==> config.mk <==
export PLATFORM = asap7
export DESIGN_NAME = vga_pixel_unpack
export DESIGN_NICKNAME = d
export VERILOG_FILES = /design/src/rtl/vga_pixel_unpack.sv
export SDC_FILE = /design/constraint.sdc
export NUM_CORES = 1
export LEC_CHECK = 0
export BUFFER_PORTS_ARGS = -buffer_cell BUFx2_ASAP7_75t_R
export CAP_MARGIN = 15
export CORE_AREA = 1.5 1.5 12.8 13
export CORNER = WC
export CTS_BUF_LIST = BUFx8_ASAP7_75t_R
export DETAILED_ROUTE_END_ITERATION = 8
export DIE_AREA = 0 0 14.3 14.5
export PLACE_DENSITY = 0.81
export SYNTH_ARGS = -nofsm -noshare
export SYNTH_HDL_FRONTEND = slang
export SYNTH_SLANG_ARGS = --single-unit
==> constraint.sdc <==
# times in ps, capacitances in fF
create_clock -name vga_clk -period 517 [get_ports vga_clk]
set_clock_uncertainty 5 [all_clocks]
set_input_delay 25.85 -clock vga_clk [delete_from_list [all_inputs] [get_ports vga_clk]]
set_output_delay 25.85 -clock vga_clk [all_outputs]
set_load 2 [all_outputs]
==> src/rtl/vga_pixel_unpack.sv <==
// ============================================================================
// vga_pixel_unpack
// ----------------------------------------------------------------------------
// Unpacks WORD_W-bit words from a show-ahead DDR read FIFO into RGB pixels for
// the VGA DAC. Each word carries WORD_W/32 RGB888 slots (pix_mode=0) or
// WORD_W/16 RGB565 slots (pix_mode=1); one slot is emitted per pixel_valid
// strobe from the external timing generator. The timing generator is held in
// reset until data or a test pattern is available. A FIFO underrun paints
// UNDERRUN_RGB until the next frame_start, which also realigns the word
// boundary by discarding any partially consumed word.
//
// Optional feature macro: VGA_UNPACK_STATS_EN
//   defined   : underrun_cnt_o (saturating) and sticky align_err_o implemented
//   undefined : both outputs tied to 0 and their registers removed
//
// Parameters
//   WORD_W        FIFO word width (multiple of 32, >= 32)
//   CNT_W         underrun counter width
//   UNDERRUN_RGB  colour shown during underrun, packed {b,g,r}
//
// Ports
//   vga_clk, vga_reset_n   pixel clock, asynchronous active-low reset
//   test_pat_i             select test_*_i colours, suppress FIFO consumption
//   pix_mode_i             0 = RGB888/32-bit slots, 1 = RGB565/16-bit slots
//   test_r/g/b_i           test pattern colour
//   pixel_valid_i          active-pixel strobe
//   frame_start_i          one-cycle pulse in vertical blanking
//   fifo_empty_i           FIFO empty
//   fifo_rd_data_i         FIFO head word (show-ahead)
//   fifo_rd_o              combinational pop, one cycle per consumed/dropped word
//   sync_reset_o           active-high reset to the timing generator
//   vga_r/g/b_o, vga_de_o  registered pixel colour and data enable
//   underrun_o             high while in UNDERRUN
//   underrun_cnt_o         saturating count of underrun events
//   align_err_o            sticky misaligned-frame-start flag
// ============================================================================
module vga_pixel_unpack #(
    parameter int unsigned WORD_W       = 128,
    parameter int unsigned CNT_W        = 16,
    parameter logic [23:0] UNDERRUN_RGB = 24'hFF00FF
) (
    input  logic              vga_clk,
    input  logic              vga_reset_n,
    input  logic              test_pat_i,
    input  logic              pix_mode_i,
    input  logic [7:0]        test_r_i,
    input  logic [7:0]        test_g_i,
    input  logic [7:0]        test_b_i,
    input  logic              pixel_valid_i,
    input  logic              frame_start_i,
    input  logic              fifo_empty_i,
    input  logic [WORD_W-1:0] fifo_rd_data_i,
    output logic              fifo_rd_o,
    output logic              sync_reset_o,
    output logic [7:0]        vga_r_o,
    output logic [7:0]        vga_g_o,
    output logic [7:0]        vga_b_o,
    output logic              vga_de_o,
    output logic              underrun_o,
    output logic [CNT_W-1:0]  underrun_cnt_o,
    output logic              align_err_o
);

    localparam int unsigned SLOTS32 = WORD_W / 32;
    localparam int unsigned SLOTS16 = WORD_W / 16;
    localparam int unsigned SLOT_W  = $clog2(SLOTS16);

    localparam logic [SLOT_W-1:0] LAST32 = SLOT_W'(SLOTS32 - 1);
    localparam logic [SLOT_W-1:0] LAST16 = SLOT_W'(SLOTS16 - 1);

    typedef enum logic [1:0] {
        ST_IDLE     = 2'd0,
        ST_RUN      = 2'd1,
        ST_UNDERRUN = 2'd2
    } state_t;

    // Field order matches the {b,g,r} packing of UNDERRUN_RGB and RGB888 slots.
    typedef struct packed {
        logic [7:0] b;
        logic [7:0] g;
        logic [7:0] r;
    } rgb_t;

    localparam rgb_t UR_RGB = rgb_t'(UNDERRUN_RGB);
    localparam rgb_t BLACK  = rgb_t'(24'h000000);

    state_t             state_q, state_d;
    logic [SLOT_W-1:0]  slot_q, slot_d;
    logic               mode_q, mode_d;
    rgb_t               colour_q, colour_d;
    logic               de_q;
    logic               sync_reset_q;
    logic               underrun_q;

    logic               fifo_rd_c;
    logic               align_set_c;
    logic               cnt_inc_c;
    logic               slot_last_c;
    logic [23:0]        word32_c;
    logic [15:0]        word16_c;
    rgb_t               slot_rgb_c;

    // ------------------------------------------------------------------
    // Slot extraction from the FIFO head word
    // ------------------------------------------------------------------
    always_comb begin
        word32_c = '0;
        word16_c = '0;
        // Byte 3 of an RGB888 slot is padding and never selected.
        for (int i = 0; i < int'(SLOTS32); i++) begin
            if (slot_q == SLOT_W'(i)) begin
                word32_c = fifo_rd_data_i[i*32 +: 24];
            end
        end
        for (int i = 0; i < int'(SLOTS16); i++) begin
            if (slot_q == SLOT_W'(i)) begin
                word16_c = fifo_rd_data_i[i*16 +: 16];
            end
        end

        slot_rgb_c = rgb_t'(word32_c);
        if (mode_q) begin
            // RGB565 widened by replicating the channel MSBs into the LSBs.
            slot_rgb_c.r = {word16_c[15:11], word16_c[15:13]};
            slot_rgb_c.g = {word16_c[10:5],  word16_c[10:9]};
            slot_rgb_c.b = {word16_c[4:0],   word16_c[4:2]};
        end
    end

    assign slot_last_c = mode_q ? (slot_q == LAST16) : (slot_q == LAST32);

    // ------------------------------------------------------------------
    // FSM: state register
    // ------------------------------------------------------------------
    always_ff @(posedge vga_clk or negedge vga_reset_n) begin
        if (!vga_reset_n) begin
            state_q <= ST_IDLE;
        end else begin
            state_q <= state_d;
        end
    end

    // ------------------------------------------------------------------
    // FSM: next-state logic
    // ------------------------------------------------------------------
    always_comb begin
        state_d = state_q;
        case (state_q)
            ST_IDLE: begin
                if (!fifo_empty_i || test_pat_i) begin
                    state_d = ST_RUN;
                end
            end
            ST_RUN: begin
                // A frame_start cycle never counts as a pixel, so it cannot underrun.
                if (!frame_start_i && pixel_valid_i && !test_pat_i && fifo_empty_i) begin
                    state_d = ST_UNDERRUN;
                end
            end
            ST_UNDERRUN: begin
                if (frame_start_i) begin
                    state_d = ST_RUN;
                end
            end
            default: state_d = ST_IDLE;
        endcase
    end

    // ------------------------------------------------------------------
    // FSM: outputs - pop, slot advance, pixel colour, stats events
    // ------------------------------------------------------------------
    always_comb begin
        fifo_rd_c   = 1'b0;
        align_set_c = 1'b0;
        slot_d      = slot_q;
        colour_d    = BLACK;
        mode_d      = mode_q;

        if (state_q == ST_IDLE || frame_start_i) begin
            mode_d = pix_mode_i;
        end

        if (state_q != ST_IDLE) begin
            if (frame_start_i) begin
                // Realign to a word boundary; a coincident pixel is blanked.
                slot_d = '0;
                if (slot_q != '0 && !fifo_empty_i) begin
                    fifo_rd_c   = 1'b1;
                    align_set_c = 1'b1;
                end
                if (pixel_valid_i) begin
                    align_set_c = 1'b1;
                end
            end else if (pixel_valid_i) begin
                if (test_pat_i) begin
                    colour_d = '{b: test_b_i, g: test_g_i, r: test_r_i};
                end else if (state_q == ST_UNDERRUN || fifo_empty_i) begin
                    // Covers both the underrun entry cycle and the UNDERRUN state.
                    colour_d = UR_RGB;
                end else begin
                    colour_d = slot_rgb_c;
                    if (slot_last_c) begin
                        fifo_rd_c = 1'b1;
                        slot_d    = '0;
                    end else begin
                        slot_d = slot_q + SLOT_W'(1);
                    end
                end
            end
        end
    end

    assign cnt_inc_c = (state_q == ST_RUN) && (state_d == ST_UNDERRUN);

    // ------------------------------------------------------------------
    // Datapath and registered outputs
    // ------------------------------------------------------------------
    always_ff @(posedge vga_clk or negedge vga_reset_n) begin
        if (!vga_reset_n) begin
            slot_q       <= '0;
            mode_q       <= 1'b0;
            colour_q     <= BLACK;
            de_q         <= 1'b0;
            sync_reset_q <= 1'b1;
            underrun_q   <= 1'b0;
        end else begin
            slot_q       <= slot_d;
            mode_q       <= mode_d;
            colour_q     <= colour_d;
            de_q         <= pixel_valid_i;
            sync_reset_q <= (state_q == ST_IDLE);
            underrun_q   <= (state_d == ST_UNDERRUN);
        end
    end

    assign fifo_rd_o    = fifo_rd_c;
    assign sync_reset_o = sync_reset_q;
    assign vga_r_o      = colour_q.r;
    assign vga_g_o      = colour_q.g;
    assign vga_b_o      = colour_q.b;
    assign vga_de_o     = de_q;
    assign underrun_o   = underrun_q;

    // ------------------------------------------------------------------
    // Optional statistics
    // ------------------------------------------------------------------
`ifdef VGA_UNPACK_STATS_EN
    logic [CNT_W-1:0] underrun_cnt_q;
    logic             align_err_q;

    always_ff @(posedge vga_clk or negedge vga_reset_n) begin
        if (!vga_reset_n) begin
            underrun_cnt_q <= '0;
            align_err_q    <= 1'b0;
        end else begin
            if (cnt_inc_c && (underrun_cnt_q != '1)) begin
                underrun_cnt_q <= underrun_cnt_q + CNT_W'(1);
            end
            if (align_set_c) begin
                align_err_q <= 1'b1;
            end
        end
    end

    assign underrun_cnt_o = underrun_cnt_q;
    assign align_err_o    = align_err_q;
`else
    logic unused_stats;
    assign unused_stats   = cnt_inc_c | align_set_c;
    assign underrun_cnt_o = '0;
    assign align_err_o    = 1'b0;
`endif

endmodule
# Word level (Yosys, flattened, before mapping)
# Index checks and enable logic that the tools add are counted.
word_totals:
  input_bits: 159
  out_inout_bits: 45
  wordCells: 73
  ff_bits: 33
classes:
  n_reduce_logical: 16
  addsub: 1
  n_mux: 35
  eq_ne: 12
ops:
  columns: ["operator", "count"]
  rows:
  - ["$mux W24", 10]
  - ["$mux W16", 8]
  - ["$mux W3", 5]
  - ["$eq A3 B3 Y1 const B", 4]
  - ["$mux W1", 8]
  - ["$eq A3 B2 Y1 const B", 2]
  - ["$mux W2", 3]
  - ["$pmux W2 S3", 1]
  - ["$eq A2 B2 Y1 const B", 2]
  - ["$logic_and A1 B1 Y1", 4]
  - ["$reduce_and A4 Y1", 1]
  - ["$reduce_bool A2 Y1", 2]
  - ["$add A3 B1 Y3 const B", 1]
  - ["$eq A3 B1 Y1 const B", 1]
  - ["$logic_not A1 Y1", 3]
  - ["$logic_not A3 Y1", 1]
  - ["$logic_or A1 B1 Y1", 3]
  - ["$reduce_bool A3 Y1", 1]
  - ["$eq A2 B1 Y1 const B", 1]
  - ["$logic_not A2 Y1", 1]
  - ["$ne A2 B1 Y1 const B", 1]
  - ["$ne A2 B2 Y1 const B", 1]

# Longest topological paths before layout
# Gate-level depths: netlist (run 1).
depth:
  ltp_word: 15
  depth_mapped: 8
  depth_no_buf: 5

# Worst setup path before layout (run 1)
# OpenSTA, ideal clock, no wires.
synth_timing:
  kind: "reg2reg"
  startpoint: "reg slot_q[2]"
  endpoint: "reg colour_q (netlist bit vga_g_o[4])"
  synth_period_minus_slack_ps: 424.0
  path_buffers: 2
  required_ps: 498.3
  arrival_time_ps: 405.2
  path_stages_with_launch: 8
  setup_time_ps: 13.7
  slack_ps: 93.0
  cell_sequence: "DFFASRHQNx1 -> BUFx12f -> AND2x4 -> BUFx12f -> AO33x2 -> AO221x1 -> OR3x1 -> AO33x2"
synth_rtl:
  columns: ["element", "line", "source"]
  rows:
  - ["start: declaration", "88", "logic [SLOT_W-1:0] slot_q, slot_d;"]
  - ["start signal: assignment", "227", "slot_q <= slot_d;"]
  - ["end signal: assignment", "229", "colour_q <= colour_d;"]
  - ["end: declaration", "90", "rgb_t colour_q, colour_d;"]

# Final worst setup path (run 1)
layout_timing:
  startpoint: "reg slot_q[1]"
  endpoint: "out fifo_rd_o"
layout_between:
  elab_chain_len: 8
  word_cells_on_any_way: 12
  classes_between: "eq/ne: 2; mux: 8; reduce/logical: 2"
layout_rtl:
  columns: ["element", "line", "source"]
  rows:
  - ["$eq A3 B2 Y1 / $eq A3 B3 Y1 (equally long branches)", "130", "assign slot_last_c = mode_q ? (slot_q == LAST16) : (slot_q == LAST32);"]
  - ["$mux W1", "130", null]
  - ["$mux W1", "202", "if (slot_last_c) begin"]
  - ["$mux W1", "197", "end else if (state_q == ST_UNDERRUN || fifo_empty_i) begin"]
  - ["$mux W1", "195", "if (test_pat_i) begin"]
  - ["$mux W1", "194", "end else if (pixel_valid_i) begin"]
  - ["$mux W1 *", "184", "if (frame_start_i) begin"]
  - ["$mux W1 *", "183", "if (state_q != ST_IDLE) begin"]
  - ["end: declaration", "53", "output logic fifo_rd_o,"]
# Mark *: on every way between the ends. The rest lies on a longest branch, timed or not.

==> results by group, run 1 <==
CTS
  – Root Buffer Master: BUFx8
  – TritonCTS clock tree: built
  – Postcts setup bufs: 0
  – Worst-case clock buffer depth: 2
  – Num CTS Buffers: 5
  – Clock sink count: 32
  – Worst skew pair latency: 68 ps
  – H-tree Lvls: 2
  – Clk slew on worst S/H paths: 23 ps

Logic synthesis
  – Simple-gate share of the synthesized area: 23.95%
  – Xor-xnor portion of the synthesized cell area: less than 1%
  – Synth top area share: 21.57%
  – Post-synthesis sequential area ratio: approximately 22%
  – Largest family of logic cells by synthesized area: compound AO/OA/AOI/OAI gates
  – Ys async rst share: 100.0%
  – Top_reg_cell synth: DFFASRHQNx1
  – Area leader, netlist: DFFASRHQNx1
  – Post-synthesis compound-gate area fraction: 40.67%
  – Commonest cells in the netlist: 69 x AO21x1, 61 x BUFx2, 59 x AND2x2, 51 x AND3x1, 36 x INVx1
  – Adder-cell share of the synthesized area: 0%
  – #FFs+latches synth: 32
  – Top post-synthesis cells by area: DFFASRHQNx1 22%, AO21x1 11%, AND2x2 9.2%
  – Mapped Area: 56.25 sq um
  – Yosys warnings: 1
  – Syn Inst Count: 499
  – Mapped Avg Cell Area: between 0.1 and 0.15 sq um
  – Most common cell in the netlist: AO21x1
  – Number of distinct library cells after synthesis: 35

Detailed routing
  – Via density: 7.880
  – Routed WL: between 2 and 2.5 mm
  – Routed WL per cell: 2.642 microns
  – ANT nets after route: 0
  – Via count: 6,123
  – DR iter-0 viols: 182
  – Drt pass-1 iters: 4
  – DR DRC count: 0

Power and ir drop
  – Power Density: 5368 nW/um^2
  – Reg power frac: approximately an eighth
  – Sw frac: 42.34%
  – Gate power share: 72.7%
  – Clock Power Share: 13.9%
  – P_leak: 0.7831 uW
  – NetSw: 162.9 uW
  – Peak supply drop: 0.003263 V
  – Cell internal pwr: 221.0 uW

Outcome
  – Status: finished, final reports clean

Timing
  – Count of final hold-check violations: 0
  – Final Critical Period: 500.5 ps
  – Fin crit share: 96.81%
  – Worst-margin pin slew: 222.4 ps
  – RSZ-0062 raised after global routing: no
  – Setup_tns: 0 ps
  – WHS: 5.342 ps
  – # setup viols final: 0
  – Max Slew Vio Count: 0
  – Max_slew headroom: 30.49%
  – Max frequency: about 2000 MHz

Min path
  – Worst Hold Endpoint: vga_g_o[5]
  – Hold Path Class: in -> reg
  – Critical hold path startpoint: test_g_i[5]
  – Hold depth: 3

Setup path
  – CP required: 486 ps
  – Critical path's largest stage delay: between 100 and 150 ps
  – Critical-path top delay cell: DFFASRHQNx1
  – Element type at the critical path end: output port
  – CP cell instances: BUFx3 -> NOR2x1 -> BUFx2 -> AND4x1 -> OA21x2 -> BUFx2
  – Worst setup SP type: flop
  – R2R Path End: vga_r_o[6]
  – CP most frequent cell: BUFx2
  – Worst EP arrival: between 400 and 500 ps
  – Maximum fanout along the worst path: 30
  – Reg-to-Reg Start: slot_q[1]
  – Worst R2R Path Depth: 6
  – Worst R2R Setup Slack: 35 ps
  – Critical path type: reg -> out

Floorplanning
  – Die X: 14.30 microns
  – Rows: 42
  – Ports: between 200 and 250
  – Die ar.: 207.4 sq um
  – Core area: between 100 and 150 sq um
  – Starting Density: 43.95%
  – Die Height: roughly 15 microns

Global routing
  – Global routing's busiest layer: M2
  – Pin count of the biggest net entering global routing: 33
  – M4 GRT Util: under 10%
  – Routing usage on M3: 21.41%
  – Routing usage on M2: 23.49%
  – Grt ovf: 0
  – First-pass GRT wire length: ~3 mm
  – Vias in the first global route: between 5k and 6k
  – Total GRT Usage: 11.39%

Finish
  – FILL cells: 710
  – Area Growth Syn to Fin: 27.40%
  – Final nets: 851
  – Diode count: 0
  – Share of cells above drive strength 1: 52.81%

Flow run
  – Total of max-cap violations: 0

Placed design
  – Gpl congestion: 0.6559
  – Dpl hpwl: 1.662 mm
  – PortBufs: between 150 and 200
==> stage by stage <==
stage | instances | util [%] | setup slack, ps | instance area (sq um) | total power (uW)
2_1_floorplan | 546 | - | 93.03 | 58.31 | 292.5
3_3_place_gp | 764 | 54.77 | 26.70 | 70.10 | 322.3
3_5_place_dp | 764 | 54.77 | 9.611 | 70.10 | 325.5
4_1_cts | 777 | 55.98 | 19.28 | 71.65 | 379.4
5_1_grt | 777 | 55.99 | 11.31 | 71.66 | 395.8
6_report | 777 | 55.99 | 16.50 | 71.66 | 384.7
==> cell families (layout without fill, tap and decap cells) <==
group	after synthesis	after routing
DFF	32	32
and+or+nand+nor	151	151
other	2	49
AOI/OAI and AO/OA	203	203
buffers and inverters	110	257
xor gates and xnor gates	1	1
==> worst max-delay path, delay by kind of cell, from the launching register on <==
kind | cells | cell delay, ps
buffers and inverters | 3 | 167
flip-flops | 1 | 112
AND/OR/NAND/NOR | 2 | 74
AO/OA/AOI/OAI | 1 | 36
==> power by group through the flow <==
stage / clock, uW / sequential (uW) / combinational (uW)
2_1_floorplan: 0 / 50.7 / 242
4_1_cts: 53.5 / 51.2 / 275
6_report: 53.6 / 51.3 / 280
3_5_place_dp: 0 / 52.0 / 273
3_3_place_gp: 0 / 51.8 / 270
5_1_grt: 55.4 / 51.6 / 289
==> sequential cells by signal, summed over array words and instances, names as in the netlist <==
register      flops
slot_q            3
vga_b_o           8
state_q           2
vga_g_o           8
mode_q            1
vga_r_o           8
vga_de_o          1
sync_reset_o      1
==> final cells by class <==
type / instances / area, sq um / area share [%]
clock buffers: 6 / 1.050 / 1.465
clock inverters: 2 / 0.1166 / 0.1628
inverters: 40 / 1.837 / 2.564
multi-input cells: 355 / 36.51 / 50.95
flip-flops and latches: 32 / 12.13 / 16.93
well taps: 84 / 2.449 / 3.418
tie cells: 49 / 2.143 / 2.991
repair buffers: 209 / 15.43 / 21.53
==> cells in the final DEF (no fill, tap or decap) <==
cell type / instances
BUFx2: 202
AO21x1: 69
AND2x2: 59
AND3x1: 51
INVx1: 36
OA21x2: 35
DFFASRHQNx1: 32
TIEHIx1: 32
AO32x1: 25
OA211x2: 23
TIELOx1: 17
OR3x1: 14
AO221x1: 14
AO22x1: 12
AO222x2: 8
OA22x2: 7
NAND2x1: 6
BUFx8: 6
OR2x2: 5
OR4x1: 5
NOR2x1: 5
BUFx3: 5
INVx2: 4
OAI21x1: 3
AO211x2: 3
AND4x1: 3
INVx3: 2
AO33x2: 2
AND2x4: 1
AOI21x1: 1
NOR2x2: 1
OR5x1: 1
XNOR2x2: 1
AOI211x1: 1
BUFx6f: 1
BUFx5: 1
==> worst max path at each step <==
stage                         start          to  slack [ps]  depth (start not counted)
after global routing      slot_q[1]   fifo_rd_o          11                          6
after global placement    slot_q[1]  vga_g_o[4]          27                          6
after floorplan           slot_q[2]  vga_g_o[4]          93                          7
final                     slot_q[1]   fifo_rd_o          17                          6
after detailed placement  slot_q[1]  vga_r_o[6]          10                          6
after CTS                 slot_q[2]  vga_r_o[6]          19                          6
==> repair_timing <==
item / 4_1_cts / 5_1_grt
setup endpoints to repair: 1 / 1
resized for setup: 1 / 1
hold endpoints to repair: 6 / 0
hold buffers: 5 / 0
==> metal layers <==
layer | share of wire, % | up-vias | routed length [microns]
M1 | - | 2162 | -
M2 | 30 | 3024 | 612
M3 | 43 | 767 | 893
M4 | 17 | 170 | 356
M5 | 9.3 | 0 | 190
M6 | 0 | 0 | 0
M7 | 0 | - | 0
Note: power is estimated with default switching activity, not from simulation.
==> run 2: changes to the inputs <==
--- a/config.mk
+++ b/config.mk
@@ -7,12 +7,12 @@
 export LEC_CHECK = 0
 export BUFFER_PORTS_ARGS = -buffer_cell BUFx2_ASAP7_75t_R
 export CAP_MARGIN = 15
-export CORE_AREA = 1.5 1.5 12.8 13
+export CORE_AREA = 1.5 1.5 12.3 12.5
 export CORNER = WC
 export CTS_BUF_LIST = BUFx8_ASAP7_75t_R
 export DETAILED_ROUTE_END_ITERATION = 8
-export DIE_AREA = 0 0 14.3 14.5
-export PLACE_DENSITY = 0.81
+export DIE_AREA = 0 0 13.8 14
+export PLACE_DENSITY = 0.87
 export SYNTH_ARGS = -nofsm -noshare
 export SYNTH_HDL_FRONTEND = slang
 export SYNTH_SLANG_ARGS = --single-unit
==> run 2 against run 1 <==
Worst setup slack got worse by 1.9 ps; global-route usage grew 0.54 points; via count rose by 2.0%; worst hold slack lost 1.6 ps; first-iteration DRC count up 22%; register-to-register slack lost 20 ps; largest power group unchanged; sequential share of layout area hardly changed; non-clock buffer count grew 2.
==> results by group, run 2 (same netlist as run 1, synthesis figures left out) <==
Placed design
  – Area after DPL: 70.20 sq um
  – Gpl congestion: 0.6216
  – Dpl ws: roughly 25 ps
  – Dpl hpwl: 1.633 mm
  – PortBufs: 186

Detailed routing
  – M2 wire length: 569 microns
  – DR iter-0 viols: approximately 220
  – DR DRC count: 0
  – Via density: 8.062
  – M4 wire len: approximately 370 microns
  – Via count: 6,248
  – ANT nets after route: 0
  – Routed WL per cell: 2.579 microns
  – Routed WL: between 1.5 and 2 mm
  – Drt pass-1 iters: 4
  – M3 Wirelength: 889 microns

Setup path
  – CP required: 573 ps
  – Worst EP arrival: 558 ps
  – Maximum fanout along the worst path: 25
  – Worst R2R Path Depth: 6
  – Element type at the critical path end: flop
  – Critical path type: reg -> reg
  – Critical path's largest stage delay: 116 ps
  – Critical-path top delay cell: DFFASRHQNx1
  – Bufs and invs on worst path: 1
  – WP depth: 6
  – CP top delay family: compound AO/OA/AOI/OAI gates
  – CP most frequent cell: AO22x1
  – Worst setup SP type: flop
  – CP cell instances: BUFx2 -> NOR2x2 -> AO22x1 -> AO22x1 -> OR4x1 -> OA211x2

Finish
  – Most frequent cells in the layout: 207 x BUFx2, 69 x AO21x1, 59 x AND2x2, 51 x AND3x1, 37 x INVx1
  – Final Instance Area: 71.62 sq um
  – Post-Route Utilization: 61.71%
  – Final nets: ~850
  – Most common cell after layout, fill and taps aside: BUFx2
  – Area Growth Syn to Fin: 27.32%
  – Diode count: 0
  – FILL cells: 644
  – Share of cells above drive strength 1: between 50% and 60%

Timing
  – Final Critical Period: approximately 500 ps
  – Max Slew Vio Count: 0
  – Setup slack after layout: 14.61 ps
  – Setup_tns: 0 ps
  – Max_slew headroom: 29.19%
  – Max frequency: 1990 MHz
  – Count of final hold-check violations: 0
  – RSZ-0062 raised after global routing: no
  – WHS: 3.723 ps
  – Fin crit share: 97.17%
  – # setup viols final: 0
  – Worst-margin pin slew: between 200 and 250 ps

Floorplanning
  – Core area: about 120 sq um
  – Rows: 40
  – Die X: 13.80 microns
  – Starting Density: about 48%
  – Die ar.: between 150 and 200 sq um
  – Ports: 204
  – Die Height: 14 microns

Outcome
  – Status: finished, final reports clean

CTS
  – Root Buffer Master: BUFx8
  – Postcts setup bufs: 0
  – Worst-case clock buffer depth: 2
  – Worst skew pair latency: 68 ps
  – H-tree Lvls: 2
  – Clk slew on worst S/H paths: 22 ps
  – Clock sink count: 32
  – Num CTS Buffers: 5
  – TritonCTS clock tree: built

Min path
  – Hold Path Class: in -> reg
  – Hold depth: 3

Global routing
  – Total GRT Usage: 11.93%
  – Vias in the first global route: 5,668
  – Pin count of the biggest net entering global routing: 37
  – First-pass GRT wire length: 2.993 mm
  – Grt ovf: 0

Flow run
  – Total of max-cap violations: 0

Power and ir drop
  – Peak supply drop: 0.002160 V
  – Power Density: 5358 nW/um^2
  – P_leak: 0.7822 uW
run 2: cell types whose count changed in the layout (fill, tap and decap cells not counted):
cell | before | now
BUFx2 | 202 | 207
INVx1 | 36 | 37
BUFx8 | 6 | 5
BUFx6f | 1 | 2
INVx3 | 2 | 3
INVx2 | 4 | 3
BUFx5 | 1 | 2
BUFx3 | 5 | 0
run 2: layer usage:
metal	up-vias	global-route usage, %	share of wire (%)
M1	2166	-	-
M2	3042	24.93	28
M3	854	23.03	44
M4	176	5.356	19
M5	10	5.306	8.1
M6	0	0	0.25
M7	-	0	0
run 2: area by class of cell:
cell class | count | area [sq um] | share of cell area (%)
Clock buffer | 5 | 0.8748 | 1.221
Inverter | 40 | 1.837 | 2.565
Clock inverter | 3 | 0.1750 | 0.2443
Tap cell | 80 | 2.333 | 3.257
Multi-Input combinational cell | 355 | 36.51 | 50.98
Tie cell | 49 | 2.143 | 2.993
Timing Repair Buffer | 211 | 15.62 | 21.80
Sequential cell | 32 | 12.13 | 16.94
run 2: path summary, 6_finish.rpt:
path                               startpoint            to  slack, ps
worst max-delay path                slot_q[1]    vga_r_o[6]         15
worst min-delay path            frame_start_i     slot_q[2]          4
worst max register to register      slot_q[1]    vga_r_o[6]         15
worst min register to register      slot_q[0]     slot_q[1]        150
max in group asynchronous         vga_reset_n  sync_reset_o        394
min in group asynchronous         vga_reset_n      vga_de_o         21
run 2: repair_timing:
| item | 4_1_cts | 5_1_grt |
|---|---|---|
| gates resized for setup | 0 | 0 |
| hold buffers | 5 | 0 |
| endpoints found under the hold margin | 5 | 0 |
run 2: metrics by stage:
step | power (uW) | instances
after floorplan | 292.5 | 546
after global placement | 325.1 | 762
final | 383.7 | 775
after global routing | 393.4 | 775
after CTS | 376.9 | 775
after detailed placement | 328.2 | 762
run 2: worst reg2reg max path: stages, from the launching register on:
cell and delay (ps):
DFFASRHQNx1 116, BUFx2 98, NOR2x2 55, AO22x1 52, AO22x1 41, OR4x1 67
OA211x2 62
run 2: power breakdown:
part           switching [uW]  leakage (uW)  total (uW)  internal [uW]
clock                    21.7        0.0186        48.6           27.0
sequential               6.33        0.0650        53.3           46.9
combinational             136         0.699         282            145
total                     164         0.782         384            219
==> run 3: changes to the inputs <==
--- a/config.mk
+++ b/config.mk
@@ -13,6 +13,7 @@
 export DETAILED_ROUTE_END_ITERATION = 8
 export DIE_AREA = 0 0 13.8 14
 export PLACE_DENSITY = 0.87
+export RECOVER_POWER = 100
 export SYNTH_ARGS = -nofsm -noshare
 export SYNTH_HDL_FRONTEND = slang
 export SYNTH_SLANG_ARGS = --single-unit
==> run 3 against run 2 <==
Design area about the same; power about the same; via count about the same; flip-flop and latch count unchanged; final cell count unchanged; die area unchanged; register-to-register slack about the same; first-iteration DRC count increased by 3.6%; worst setup slack got worse by 0.20 ps; clock power about the same; critical path type unchanged; critical endpoint unchanged.
==> results by group, run 3 (same netlist as run 1, synthesis figures left out) <==
Detailed routing
  – Routed WL per cell: 2.579 microns
  – Via count: between 6k and 7k
  – Routed WL: 1.999 mm
  – DR iter-0 viols: 230
  – Via density: 8.061
  – Drt pass-1 iters: 4
  – DR DRC count: 0
  – ANT nets after route: 0

CTS
  – Root Buffer Master: BUFx8
  – Clock sink count: 32
  – TritonCTS clock tree: built
  – Postcts setup bufs: 0
  – Worst-case clock buffer depth: 2
  – Post-cts resize count: 0
  – Hold buffers post-CTS: 5
  – Worst skew pair latency: about 68 ps
  – H-tree Lvls: 2
  – Num CTS Buffers: 5
  – Clk slew on worst S/H paths: around 22 ps

Setup path
  – Worst setup SP type: flop
  – Critical path type: reg -> reg
  – Worst EP arrival: 558 ps
  – Maximum fanout along the worst path: 25
  – CP required: 573 ps
  – Element type at the critical path end: flop
  – Reg-to-Reg Start: slot_q[1]
  – Worst R2R Setup Slack: 14 ps
  – Worst R2R Path Depth: 6
  – R2R Path End: vga_r_o[6]

Global routing
  – Grt ovf: 0
  – Pin count of the biggest net entering global routing: 37
  – First-pass GRT wire length: ~3.0 mm
  – Total GRT Usage: 11.93%
  – Vias in the first global route: 5,668

Timing
  – Max frequency: 1990 MHz
  – RSZ-0062 raised after global routing: no
  – Fin crit share: approximately 97%
  – Max Slew Vio Count: 0
  – Setup_tns: 0 ps
  – Max_slew headroom: 29.13%
  – Count of final hold-check violations: 0
  – # setup viols final: 0
  – Final Critical Period: 502.6 ps
  – Worst-margin pin slew: roughly 230 ps
  – WHS: 3.695 ps

Finish
  – Post-Route Utilization: 61.66%
  – FILL cells: around 650
  – Fin cells: 775
  – Most common cell after layout, fill and taps aside: BUFx2
  – Diode count: 0
  – Area Growth Syn to Fin: 27.22%
  – Share of cells above drive strength 1: 52.52%
  – Final nets: 853
  – Most frequent cells in the layout: 207 x BUFx2, 69 x AO21x1, 59 x AND2x2, 51 x AND3x1, 39 x INVx1

Power and ir drop
  – Reg power frac: 13.9%
  – P_leak: just under 0.8 uW
  – Power Density: 5359 nW/um^2
  – Peak supply drop: around 0.0022 V
  – Sw frac: 42.81%
  – Gate power share: between 70% and 80%
  – NetSw: 164.2 uW
  – Cell internal pwr: 218.5 uW
  – Clock Power Share: between 10% and 20%

Floorplanning
  – Core area: 116.1 sq um
  – Ports: around 200
  – Die ar.: slightly below 200 sq um
  – Die X: 13.80 microns
  – Die Height: 14 microns
  – Rows: 40
  – Starting Density: 48.47%

Min path
  – Worst Hold Endpoint: slot_q[2]
  – Hold depth: 3
  – Critical hold path startpoint: frame_start_i
  – Hold Path Class: in -> reg

Outcome
  – Status: finished, final reports clean

Flow run
  – Total of max-cap violations: 0

Placed design
  – PortBufs: between 150 and 200
  – Gpl congestion: 0.6216
  – Inst Count DP: 762
  – Dpl hpwl: 1.633 mm
==> run 3: metrics by stage <==
stage	power (uW)	area, sq um	setup WS (ps)
finish	383.5	71.56	14.40
detailed placement	328.2	70.20	24.94
global placement	325.1	70.20	37.42
floorplan	292.5	58.31	93.03
CTS	376.9	71.62	23.09
global route	393.2	71.56	7.351
==> run 3: power groups by stage <==
stage | combinational [uW] | sequential (uW) | clock [uW]
6_report | 282 | 53.2 | 48.6
5_1_grt | 289 | 53.5 | 50.3
4_1_cts | 275 | 53.1 | 48.3
3_5_place_dp | 274 | 54.0 | 0
3_3_place_gp | 271 | 53.7 | 0
2_1_floorplan | 242 | 50.7 | 0
==> run 3: critical path, cell delays in order (launching register included) <==
cell and delay [ps]:
DFFASRHQNx1 116, BUFx2 98, NOR2x2 53, AO22x1 51
AO22x1 41, OR4x1 67, OA211x2 62
==> run 3: how the worst max path moves through the flow <==
stage / startpoint / end / cells after the start
after floorplan: slot_q[2] / vga_g_o[4] / 7
after detailed placement: slot_q[1] / vga_r_o[6] / 6
final: slot_q[1] / vga_r_o[6] / 6
after CTS: slot_q[1] / vga_r_o[6] / 6
after global routing: slot_q[1] / vga_r_o[6] / 6
after global placement: slot_q[1] / vga_r_o[6] / 6
==> run 3: routing by layer <==
layer	GRT usage [%]	wire (microns)
M7	0	0
M6	0	4
M5	5.306	161
M4	5.356	372
M3	23.03	889
M2	24.93	571
==> run 3: layout make-up <==
type / instances / area [sq um] / share of cell area [%]
repair buffers: 211 / 15.59 / 21.78
tie cells: 49 / 2.143 / 2.995
inverters: 40 / 1.808 / 2.526
clock inverters: 3 / 0.1750 / 0.2445
well taps: 80 / 2.333 / 3.260
flip-flops and latches: 32 / 12.13 / 16.95
multi-input cells: 355 / 36.51 / 51.02
clock buffers: 5 / 0.8748 / 1.222
